File: src/rtl/scroll_pkg.sv
// rtl/scroll_pkg.sv - shared constants and debounce state encoding for the scroll step generator
package scroll_pkg;

    typedef enum logic [1:0] {
        DB_IDLE         = 2'd0,
        DB_PRESS_WAIT   = 2'd1,
        DB_PRESSED      = 2'd2,
        DB_RELEASE_WAIT = 2'd3
    } db_state_e;

    // 10 ms of stability at 50 MHz before a key edge is believed
    localparam int unsigned DEF_DB_CYCLES = 500000;
    // 8 Hz auto-scroll at 50 MHz for the fastest rate
    localparam int unsigned DEF_BASE_DIV  = 6250000;
    localparam int unsigned DEF_CNT_W     = 8;

endpackage

File: src/rtl/key_debounce.sv
// rtl/key_debounce.sv - key_n synchroniser and debounce FSM producing a single press pulse
module key_debounce
    import scroll_pkg::*;
#(
    parameter int unsigned DB_CYCLES = DEF_DB_CYCLES
) (
    input  logic clk,
    input  logic rst_n,
    input  logic key_n,
    output logic press_pulse,
    output logic key_level
);

    localparam int unsigned DB_W = $clog2(DB_CYCLES);
    localparam logic [DB_W-1:0] DB_LAST = DB_W'(DB_CYCLES - 1);

    logic [1:0]      sync_q, sync_d;
    db_state_e       state_q, state_d;
    logic [DB_W-1:0] db_cnt_q, db_cnt_d;
    logic            key_level_q, key_level_d;
    logic            key_s;

    // key_s is 0 while the button is held (active-low, like the raw key)
    assign key_s       = sync_q[1];
    assign key_level   = key_level_q;

    // State registers; synchroniser resets to the released level
    always_ff @(posedge clk or negedge rst_n) begin
        if (!rst_n) begin
            sync_q      <= 2'b11;
            state_q     <= DB_IDLE;
            db_cnt_q    <= '0;
            key_level_q <= 1'b0;
        end else begin
            sync_q      <= sync_d;
            state_q     <= state_d;
            db_cnt_q    <= db_cnt_d;
            key_level_q <= key_level_d;
        end
    end

    // Next-state logic; the press pulse is issued on the PRESS_WAIT -> PRESSED transition
    always_comb begin
        sync_d      = {sync_q[0], key_n};
        state_d     = state_q;
        db_cnt_d    = db_cnt_q;
        press_pulse = 1'b0;
        case (state_q)
            DB_IDLE: begin
                if (!key_s) begin
                    state_d  = DB_PRESS_WAIT;
                    db_cnt_d = '0;
                end
            end
            DB_PRESS_WAIT: begin
                if (key_s) begin
                    state_d = DB_IDLE;
                end else if (db_cnt_q == DB_LAST) begin
                    state_d     = DB_PRESSED;
                    press_pulse = 1'b1;
                end else begin
                    db_cnt_d = db_cnt_q + DB_W'(1);
                end
            end
            DB_PRESSED: begin
                if (key_s) begin
                    state_d  = DB_RELEASE_WAIT;
                    db_cnt_d = '0;
                end
            end
            DB_RELEASE_WAIT: begin
                if (!key_s) begin
                    state_d = DB_PRESSED;
                end else if (db_cnt_q == DB_LAST) begin
                    state_d = DB_IDLE;
                end else begin
                    db_cnt_d = db_cnt_q + DB_W'(1);
                end
            end
            default: state_d = DB_IDLE;
        endcase
        key_level_d = (state_d == DB_PRESSED) || (state_d == DB_RELEASE_WAIT);
    end

endmodule

File: src/rtl/scroll_step_gen.sv
// rtl/scroll_step_gen.sv - merges debounced key presses and auto-scroll ticks into a one-cycle step enable
module scroll_step_gen
    import scroll_pkg::*;
#(
    parameter int unsigned DB_CYCLES = DEF_DB_CYCLES,
    parameter int unsigned BASE_DIV  = DEF_BASE_DIV,
    parameter int unsigned CNT_W     = DEF_CNT_W
) (
    input  logic             clk,
    input  logic             reset,
    input  logic             key_n,
    input  logic             auto_en,
    input  logic [1:0]       rate_sel,
    output logic             step,
    output logic             key_level,
    output logic [CNT_W-1:0] step_count
);

    localparam int unsigned PRE_W = $clog2(BASE_DIV << 3);
    localparam logic [PRE_W-1:0] P_LAST0 = PRE_W'(BASE_DIV - 1);
    localparam logic [PRE_W-1:0] P_LAST1 = PRE_W'((BASE_DIV << 1) - 1);
    localparam logic [PRE_W-1:0] P_LAST2 = PRE_W'((BASE_DIV << 2) - 1);
    localparam logic [PRE_W-1:0] P_LAST3 = PRE_W'((BASE_DIV << 3) - 1);

    logic [1:0]       rst_sync_q, rst_sync_d;
    logic             rst_n;
    logic             press_pulse;
    logic             auto_en_q, auto_en_d;
    logic [1:0]       rate_sel_q, rate_sel_d;
    logic [PRE_W-1:0] pre_cnt_q, pre_cnt_d;
    logic             step_q, step_d;
    logic [CNT_W-1:0] step_count_q, step_count_d;
    logic [PRE_W-1:0] p_last;
    logic             restart;
    logic             auto_pulse;

    assign rst_n      = rst_sync_q[1];
    assign step       = step_q;
    assign step_count = step_count_q;

    // Reset asserts immediately but is released two clocks later, in step with clk
    always_ff @(posedge clk or negedge reset) begin
        if (!reset) begin
            rst_sync_q <= 2'b00;
        end else begin
            rst_sync_q <= rst_sync_d;
        end
    end

    key_debounce #(
        .DB_CYCLES(DB_CYCLES)
    ) u_key_debounce (
        .clk        (clk),
        .rst_n      (rst_n),
        .key_n      (key_n),
        .press_pulse(press_pulse),
        .key_level  (key_level)
    );

    // Prescaler, control shadows, step and step counter registers
    always_ff @(posedge clk or negedge rst_n) begin
        if (!rst_n) begin
            auto_en_q    <= 1'b0;
            rate_sel_q   <= 2'd0;
            pre_cnt_q    <= '0;
            step_q       <= 1'b0;
            step_count_q <= '0;
        end else begin
            auto_en_q    <= auto_en_d;
            rate_sel_q   <= rate_sel_d;
            pre_cnt_q    <= pre_cnt_d;
            step_q       <= step_d;
            step_count_q <= step_count_d;
        end
    end

    // Prescaler restart/terminal count and merge of the two step sources
    always_comb begin
        rst_sync_d = {rst_sync_q[0], 1'b1};
        auto_en_d  = auto_en;
        rate_sel_d = rate_sel;
        auto_pulse = 1'b0;
        pre_cnt_d  = pre_cnt_q;
        case (rate_sel_q)
            2'd0:    p_last = P_LAST0;
            2'd1:    p_last = P_LAST1;
            2'd2:    p_last = P_LAST2;
            default: p_last = P_LAST3;
        endcase
        restart = (auto_en && !auto_en_q) || (rate_sel != rate_sel_q) || press_pulse;
        if (!auto_en || restart) begin
            pre_cnt_d = '0;
        end else if (pre_cnt_q == p_last) begin
            auto_pulse = 1'b1;
            pre_cnt_d  = '0;
        end else begin
            pre_cnt_d = pre_cnt_q + PRE_W'(1);
        end
        // A source firing right after a step is folded into that step so step never repeats back to back
        step_d       = (press_pulse || auto_pulse) && !step_q;
        step_count_d = step_d ? step_count_q + CNT_W'(1) : step_count_q;
    end

endmodule
File: config.mk
export PLATFORM = asap7
export DESIGN_NAME = scroll_step_gen
export DESIGN_NICKNAME = d
export VERILOG_FILES = /design/src/rtl/scroll_pkg.sv /design/src/rtl/key_debounce.sv /design/src/rtl/scroll_step_gen.sv
export SDC_FILE = /design/constraint.sdc
export NUM_CORES = 1
export LEC_CHECK = 0
export BUFFER_PORTS_ARGS = -buffer_cell BUFx2_ASAP7_75t_R
export CAP_MARGIN = 20
export CORE_MARGIN = 0.75
export CORE_UTILIZATION = 57
export CORNER = TC
export CTS_BUF_LIST = BUFx2_ASAP7_75t_R
export DETAILED_ROUTE_END_ITERATION = 12
export PLACE_DENSITY = 0.77
export SYNTH_ARGS = -nofsm -noshare
export SYNTH_HDL_FRONTEND = slang
export SYNTH_HIERARCHICAL = 1
export SYNTH_MINIMUM_KEEP_SIZE = 0
export SYNTH_SLANG_ARGS = --single-unit
File: constraint.sdc
# times in ps, capacitances in fF
create_clock -name clk -period 420 [get_ports clk]
set_input_delay 42 -clock clk [delete_from_list [all_inputs] [get_ports clk]]
set_output_delay 42 -clock clk [all_outputs]
set_load 1 [all_outputs]
-- After elaboration in Yosys (flattened, before gate mapping)
Cells that the tools add are included.
- register bits after elaboration: 64
- output and inout port bits: 10
- logic and storage cells: 61
- add/sub/neg operators: 3
- equality and inequality tests: 14
- mux-type cells: 21
- reductions and logical operators: 13
- operators by type and width (kind ; number):
    $mux W19 ; 5
    $pmux W26 S3 ; 1
    $pmux W19 S4 ; 1
    $mux W26 ; 2
    $add A26 B1 Y26 const B ; 1
    $eq A26 B26 Y1 ; 1
    $add A19 B1 Y19 const B ; 1
    $eq A19 B19 Y1 const B ; 1
    $mux W2 ; 6
    $eq A2 B2 Y1 const B ; 5
    $add A8 B1 Y8 const B ; 1
    $pmux W2 S4 ; 1
    $logic_or A1 B1 Y1 ; 5
    $mux W1 ; 5
    $eq A2 B1 Y1 const B ; 2
    $logic_not A2 Y1 ; 2
    $ne A2 B1 Y1 const B ; 2
    $ne A2 B2 Y1 const B ; 2
    $reduce_and A4 Y1 ; 1
    $logic_not A1 Y1 ; 3
    $logic_and A1 B1 Y1 ; 2
    $ne A2 B2 Y1 ; 1

-- Longest topological paths before layout
Gate-level depths: netlist of the first run.
- depth after elaboration: 9
- gate-level depth with buffers: 12
- depth with buffers taken out: 11

-- By module
Netlist of the first run, hierarchy kept.
- modules (own cells, without submodules) (module ; instances ; cells an instance ; area each (sq um)):
    scroll_step_gen ; 1 ; 210 ; 31.055
    key_debounce ; 1 ; 139 ; 19.975

-- Worst setup path before layout of the first run
OpenSTA, ideal clock, no wires.
- kind: reg-to-reg
- start point: register u_key_debounce.db_cnt_q[1]
- end point: register step_count_q[0] (netlist: step_count[0])
- library setup time: 18.9 ps
- arrival: 360.1 ps
- slack: 41.0 ps
- cell stages (with the launch flop): 12
- buffers on the path: 0
- period minus slack after synthesis: 379.0 ps
- cell sequence: DFFASRHQNx1 -> NOR3x1 -> AND4x1 -> AND5x1 -> AND4x1 -> INVx1 -> AND5x1 -> INVx1 -> OR2x2 -> OA31x2 -> NOR2x1 -> XNOR2x2
- word-level cells in the longest chain between the ends: 9
- RTL lines (item ; RTL line ; source):
    start, declared ; key_debounce.sv:19 ; logic [DB_W-1:0] db_cnt_q, db_cnt_d;
    start signal, assigned ; key_debounce.sv:37 ; db_cnt_q <= db_cnt_d;
    $eq A19 B19 Y1 (*) ; key_debounce.sv:58 ; end else if (db_cnt_q == DB_LAST) begin
    $mux W1 (*) ; key_debounce.sv:58 ;
    $mux W1 (*) ; key_debounce.sv:56 ; if (key_s) begin
    $mux W1 (*) ; key_debounce.sv:48 ; case (state_q)
    net press_pulse ; scroll_step_gen.sv:27 ; logic press_pulse;
    $logic_or A1 B1 Y1 ; scroll_step_gen.sv:90 ; restart = (auto_en && !auto_en_q) || (rate_sel != rate_sel_q) || press_pulse;
    $logic_or A1 B1 Y1 ; scroll_step_gen.sv:91 ; if (!auto_en || restart) begin
    $mux W1 ; scroll_step_gen.sv:91 ;
    $logic_or A1 B1 Y1 (*) ; scroll_step_gen.sv:100 ; step_d = (press_pulse || auto_pulse) && !step_q;
    $logic_and A1 B1 Y1 (*) ; scroll_step_gen.sv:100 ;
    net step_d ; scroll_step_gen.sv:31 ; logic step_q, step_d;
    end signal, assigned ; scroll_step_gen.sv:73 ; step_count_q <= step_count_d;
    end, declared ; scroll_step_gen.sv:32 ; logic [CNT_W-1:0] step_count_q, step_count_d;
Mark *: on every way through the listed nets, which the timed path passes. The rest lies on a longest branch.
A chain may end at the register's enable or synchronous reset.

-- Worst setup path after layout of the first run
- start point: register u_key_debounce.db_cnt_q[2]
- end point: register step_count_q[0] (netlist: step_count[0])
Same word-level chain as after synthesis.

==> run_results.csv, run 1 <==
group,metric,value,unit
finish,layout-drive-gt1-share,24.89,%
sta,finalCritPeriodShare,92.37,%
route,drtPass1Iterations,2,
sta,setup-violations-final,0,
worst_setup_path,critPathLaunchType,"register",
sta,max_slew_margin,36.14,%
place,post-dp-hpwl,634.2,um
sta,fmax,2.578,GHz
sta,tightest_slew,204.3,ps
grt,grt_pass1_wl,1448,um
worst_setup_path,setup.worst_path.end_class,"register",
route,drtIter0Drc,63,
sta,setup_ws,32.04,ps
worst_setup_path,worstPathMaxFanout,9,
worst_setup_path,crit_chain,"NOR3x1, AND4x1, AND5x1, AND4x1, INVx1, AND5x1, INVx1, OR2x2, OA31x2, NOR2x1, XNOR2x2",
worst_setup_path,cp_slowest_cell,"DFFASRHQNx1",
sta,finalHoldViolCount,0,
logic_synthesis,synth_cell_types,35,
finish,nets,455,
logic_synthesis,netlist_area,51.03,um2
power_and_ir_drop,p_leak,40.88,nW
finish,regArea,23.88,um2
route,antenna_left,0,
clock_network,root_buffer,"BUFx2",
grt,grt_pass1_vias,3226,
finish,areaGrowthSynthToFinish,15.03,%
worst_setup_path,cp.required,469,ps
clock_network,cts_buffers,9,
clock_network,ctsHtreeMaxLevel,3,
place,io_buffers,15,
logic_synthesis,syn_avg_cell_area,0.1462,um2
clock_network,cts_resized,0,
floorplanning,rows,34,
sta,fin_setup_tns,0,ps
finish,multiInputGateArea,23.88,um2
route,dr_total_vias,3470,
logic_synthesis,synth_seq_area_share,46.80,%
route,viasPerCell,6.648,
worst_setup_path,reg2regPathDepth,11,
clock_network,insertion_delay,63,ps
floorplanning,die_w,10.96,um
worst_setup_path,slowest_delay,70,ps
worst_setup_path,cp.depth,11,
worst_setup_path,crit_family,"simple AND/OR/NAND/NOR gates",
worst_setup_path,critical_path_buf_inv_count,2,
finish,fillers,486,
floorplanning,die_h,10.96,um
finish,layout_common_cells,"TIEHIx1 (64), DFFASRHQNx1 (63), INVx1 (44), BUFx2 (37), AND3x1 (32)",
finish,final_common_cell,"TIEHIx1",
grt,grt_usage,9.114,%
clock_network,cts_buffer_depth,2,
route,routed_wl,853,um
worst_setup_path,critical_path_class,"register to register",
clock_network,clock-sinks,63,
route,drcViolationCount,0,
worst_setup_path,cp.arrival,437,ps
grt,grt_max_degree,48,
sta,rsz0062_at_grt,"false",
run_status,status,"complete, no violations",
min_path,min_path_type,"primary input to register",
sta,period_needed,388.0,ps
run,cap_violations,0,
floorplanning,die-area,120.1,um2
power_and_ir_drop,cellPowerDensity,4141,nW/um2
place,pre_cts_ws,36.46,ps
floorplanning,ios,16,
floorplanning,start_util,58.82,%
logic_synthesis,yosys_warnings,33,
route,post_drt_wl_per_cell,1.634,um
grt,overflow,0,
clock_network,cts_tree,"done",
floorplanning,core_area,86.75,um2
sta,drv_slew,0,
logic_synthesis,syn_inst,349,
place,place_congestion,0.5643,
finish,insertedDiodeCount,0,
power_and_ir_drop,peakVddDrop,1.509,mV
sta,fin_skew,7.337,ps
min_path,hold_depth,3,
clock_network,clk_pin_slew,31,ps
logic_synthesis,synth-seq-cells,63,
## layout make-up
class,count,area share (%)
Clock inverter,5,0.5713
Tap cell,68,3.378
Clock buffer,11,1.366
Tie cell,64,4.769
Timing Repair Buffer,39,5.166
Sequential cell,63,40.69
Multi-Input combinational cell,227,40.69
Inverter,45,3.378
## report_power, final
group	internal (mW)	switching (mW)
logic	0.0131	0.0204
registers	0.112	0.00515
clock network	0.0299	0.0625
## per-stage QoR
stage / util [%] / cell area [um2] / instances / total power [mW] / hold slack, ps
2_1_floorplan: - / 53.74 / 411 / 0.1468 / 20.84
3_5_place_dp: 65.43 / 56.76 / 495 / 0.1525 / 34.56
6_report: 67.66 / 58.70 / 522 / 0.2431 / 10.04
4_1_cts: 67.66 / 58.70 / 522 / 0.2448 / 6.956
3_3_place_gp: 65.43 / 56.76 / 495 / 0.1520 / 34.30
5_1_grt: 67.66 / 58.70 / 522 / 0.2519 / 4.750
## final timing paths
| kind | from | slack [ps] | endpoint |
|---|---|---|---|
| max | u_key_debounce/db_cnt_q[2]$_DFFE_PN0P_ | 32 | step_count[0]$_DFFE_PN0P_ |
| min | key_n | 10 | u_key_debounce/sync_q[0]$_DFF_PN1_ |
| max reg2reg | u_key_debounce/db_cnt_q[2]$_DFFE_PN0P_ | 32 | step_count[0]$_DFFE_PN0P_ |
| min reg2reg | u_key_debounce/sync_q[0]$_DFF_PN1_ | 46 | u_key_debounce/sync_q[1]$_DFF_PN1_ |
| max in group asynchronous | rst_sync_q[1]$_DFF_PN0_ | 209 | u_key_debounce/db_cnt_q[0]$_DFFE_PN0P_ |
| min in group asynchronous | reset | 10 | rst_sync_q[1]$_DFF_PN0_ |
## synthesized netlist by cell type (all sizes together)
cell type  instances  area, um2
DFFASRHQN         63      23.88
INV               45      1.968
AND3              33      2.901
NAND2             30      2.624
OR3               30      2.624
OR4               25      2.610
OAI21             17      1.983
XNOR2             13      2.085
BUF               12      1.210
OR2               12      1.050
AO21               9     0.7873
OA21               8     0.8165
AND2               7     0.6707
OR5                7     0.8165
AND4               4     0.4082
AOI21              4     0.4666
NOR2               4     0.3499
OA211              4     0.4666
OAI22              4     0.5832
XOR2               4     0.6415
AND5               2     0.2333
AO221              2     0.3062
NAND3              2     0.3208
NOR3               2     0.3208
TIEHI              2    0.08748
AO211              1     0.2333
AO22               1     0.1312
AO31               1     0.2333
OA31               1     0.2187
## flip-flops by register name, indices dropped and copies added (netlist names)
name	count
u_key_debounce/db_cnt_q	19
rate_sel_q	2
rst_sync_q	2
u_key_debounce/state_q	1
u_key_debounce/key_level	1
u_key_debounce/sync_q	2
pre_cnt_q	26
step_count	8
step	1
auto_en_q	1
## cells by family (layout without fill, tap and decap cells)
| group | after synthesis | count (layout) | share of synthesized area [%] |
|---|---|---|---|
| simple gates | 158 | 158 | 29.26 |
| compound gates | 52 | 52 | 12.20 |
| other cells | 2 | 64 | 0.1714 |
| xor+xnor | 17 | 17 | 5.343 |
| buf+inv | 57 | 100 | 6.229 |
| flops | 63 | 63 | 46.80 |
## layer usage
metal | global-route usage, % | wire, um | share of wire [%]
M7 | 0 | 0 | 0
M6 | 0 | 0 | 0
M5 | 2.215 | 16 | 1.9
M4 | 2.361 | 66 | 7.7
M3 | 19.36 | 448 | 53
M2 | 20.41 | 321 | 38
## worst reg2reg max path, stage delays in order (launching register included)
cell and delay (ps):
DFFASRHQNx1 70, NOR3x1 31, AND4x1 36, AND5x1 42, AND4x1 33, INVx1 12, AND5x1 25, INVx1 10
OR2x2 20, OA31x2 40, NOR2x1 25, XNOR2x2 33
## what timing repair did
item / in CTS / in global routing
hold buffers: 11 / 0
setup buffers: 0 / 0
endpoints found under the hold margin: 6 / 0
Power figures use the tool's default switching activity.
==> inputs of run 2 (changes only) <==
--- a/config.mk
+++ b/config.mk
@@ -7,6 +7,7 @@
 export LEC_CHECK = 0
 export BUFFER_PORTS_ARGS = -buffer_cell BUFx2_ASAP7_75t_R
 export CAP_MARGIN = 20
+export CORE_ASPECT_RATIO = 1.4
 export CORE_MARGIN = 0.75
 export CORE_UTILIZATION = 57
 export CORNER = TC
==> run 2 against run 1 <==
  * Clock skew shrank 1.2 ps
  * Worst hold slack lost 0.51 ps
  * Clock power is essentially flat
  * Critical path type unchanged
==> run_results.csv, run 2 (synthesis gave the netlist of run 1 again) <==
group,metric,value,unit
worst_setup_path,r2r_end,"step_count[0]$_DFFE_PN0P_",
worst_setup_path,crit_chain,"NOR3x1, AND4x1, AND5x1, AND4x1, INVx1, AND5x1, INVx1, OR2x2, OA31x2, NOR2x1, XNOR2x2",
sta,tightest_slew,139.4,ps
floorplanning,die-area,120.5,um2
worst_setup_path,cp.required,465,ps
clock_network,insertion_delay,63,ps
worst_setup_path,critical_path_buf_inv_count,2,
worst_setup_path,critical_path_class,"register to register",
finish,layout-drive-gt1-share,24.89,%
floorplanning,rows,41,
route,antenna_left,0,
route,dr_total_vias,3494,
grt,grt_pass1_wl,1479,um
worst_setup_path,r2r_start,"u_key_debounce/db_cnt_q[2]$_DFFE_PN0P_",
worst_setup_path,rrSetupSlack,27,ps
floorplanning,start_util,58.07,%
route,m3_length,501,um
sta,setup-violations-final,0,
grt,overflow,0,
clock_network,ctsHtreeMaxLevel,3,
route,wl_m2,296,um
sta,drv_slew,0,
run_status,status,"complete, no violations",
grt,grt_usage,9.502,%
clock_network,clk_pin_slew,30,ps
route,drcViolationCount,0,
worst_setup_path,slowest_delay,83,ps
finish,design_area,59.11,um2
route,viasPerCell,6.519,
worst_setup_path,reg2regPathDepth,11,
sta,fmax,2.547,GHz
run,cap_violations,0,
worst_setup_path,crit_family,"simple AND/OR/NAND/NOR gates",
place,io_buffers,15,
floorplanning,core_area,87.87,um2
sta,fin_skew,6.123,ps
place,post-dp-hpwl,644,um
sta,finalCritPeriodShare,93.48,%
finish,insertedDiodeCount,0,
clock_network,root_buffer,"BUFx2",
worst_setup_path,cp_slowest_cell,"DFFASRHQNx1",
grt,grt_pass1_vias,3335,
clock_network,clock-sinks,63,
finish,final_common_cell,"TIEHIx1",
power_and_ir_drop,peakVddDrop,1.529,mV
clock_network,cts_buffers,9,
finish,largest_reg_flops,26,
floorplanning,ios,16,
sta,max_slew_margin,56.45,%
place,dpl-instance-area,57.17,um2
power_and_ir_drop,p_leak,40.91,nW
route,drtIter0Drc,91,
floorplanning,die_h,12.69,um
worst_setup_path,cp.arrival,438,ps
worst_setup_path,worstPathMaxFanout,9,
route,routed_wl,870,um
finish,nets,455,
grt,grt_max_degree,49,
sta,finalHoldViolCount,0,
route,wl_m4,48,um
worst_setup_path,critPathLaunchType,"register",
power_and_ir_drop,cellPowerDensity,4082,nW/um2
worst_setup_path,setup.worst_path.end_class,"register",
place,place_congestion,0.5989,
finish,areaGrowthSynthToFinish,15.83,%
min_path,min_path_type,"primary input to asynchronous set/reset pin",
sta,rsz0062_at_grt,"false",
floorplanning,die_w,9.496,um
route,post_drt_wl_per_cell,1.623,um
finish,layout_common_cells,"TIEHIx1 (64), DFFASRHQNx1 (63), INVx1 (44), BUFx2 (38), AND3x1 (32)",
clock_network,cts_buffer_depth,2,
clock_network,cts_tree,"done",
sta,fin_setup_tns,0,ps
route,drtPass1Iterations,4,
finish,regMostFlops,"pre_cnt_q",
sta,period_needed,392.6,ps
[run 2: changes by cell type in the layout (fill, tap and decap cells not counted)]
cell,delta
BUFx2,+1
INVx3,-1
[run 2: repair_timing]
action / 4_1_cts / 5_1_grt
hold buffers: 11 / 0
resized for setup: 0 / 0
endpoints found under the hold margin: 6 / 0
setup buffers: 0 / 0
[run 2: layer usage]
metal | part of all wire (%) | vias to the layer above | global-route usage [%]
M7 | 0 | - | 0
M6 | 0 | 0 | 0
M5 | 2.8 | 0 | 3.370
M4 | 5.5 | 28 | 2.352
M3 | 58 | 161 | 21.39
M2 | 34 | 1958 | 19.03
M1 | - | 1347 | -
[run 2: final cells by class]
| cell class | count | area [um2] |
|---|---|---|
| multi-input cells | 227 | 23.88 |
| repair buffers | 39 | 3.033 |
| clock inverters | 4 | 0.2624 |
| clock buffers | 12 | 0.8748 |
| tie cells | 64 | 2.799 |
| well taps | 82 | 2.391 |
| inverters | 45 | 1.983 |
| flip-flops and latches | 63 | 23.88 |
| fillers | 498 | 28.77 |
[run 2: worst min-delay path, stage by stage]
cell and delay [ps]:
BUFx2 13, BUFx2 15, BUFx2 15, BUFx2 18
[run 2: through the flow]
step | hold slack, ps | worst slack (ps) | power [mW] | utilization [%] | std cells
after floorplan | 20.84 | 40.98 | 0.1468 | - | 411
after global placement | 34.41 | 42.65 | 0.1507 | 65.06 | 509
after detailed placement | 34.57 | 37.76 | 0.1511 | 65.06 | 509
after CTS | 6.197 | 30.27 | 0.2429 | 67.26 | 536
after global routing | 2.840 | 16.15 | 0.2509 | 67.26 | 536
final | 9.534 | 27.40 | 0.2413 | 67.26 | 536
[run 2: worst max-delay path by stage]
| stage | from | endpoint | depth (start not counted) |
|---|---|---|---|
| 2_1_floorplan | u_key_debounce/db_cnt_q[1]$_DFFE_PN0P_ | step_count[0]$_DFFE_PN0P_ | 11 |
| 5_1_grt | u_key_debounce/db_cnt_q[2]$_DFFE_PN0P_ | step_count[0]$_DFFE_PN0P_ | 11 |
| 6_report | u_key_debounce/db_cnt_q[2]$_DFFE_PN0P_ | step_count[0]$_DFFE_PN0P_ | 11 |
| 3_3_place_gp | u_key_debounce/db_cnt_q[2]$_DFFE_PN0P_ | step_count[0]$_DFFE_PN0P_ | 11 |
| 4_1_cts | u_key_debounce/db_cnt_q[2]$_DFFE_PN0P_ | step_count[0]$_DFFE_PN0P_ | 11 |
| 3_5_place_dp | u_key_debounce/db_cnt_q[2]$_DFFE_PN0P_ | step_count[0]$_DFFE_PN0P_ | 11 |
[run 2: power breakdown]
group | leakage [nW] | switching, mW | total, mW | internal, mW
clock | 1.07 | 0.0608 | 0.0920 | 0.0312
combinational | 30.3 | 0.0191 | 0.0312 | 0.0121
sequential | 9.54 | 0.00590 | 0.118 | 0.112
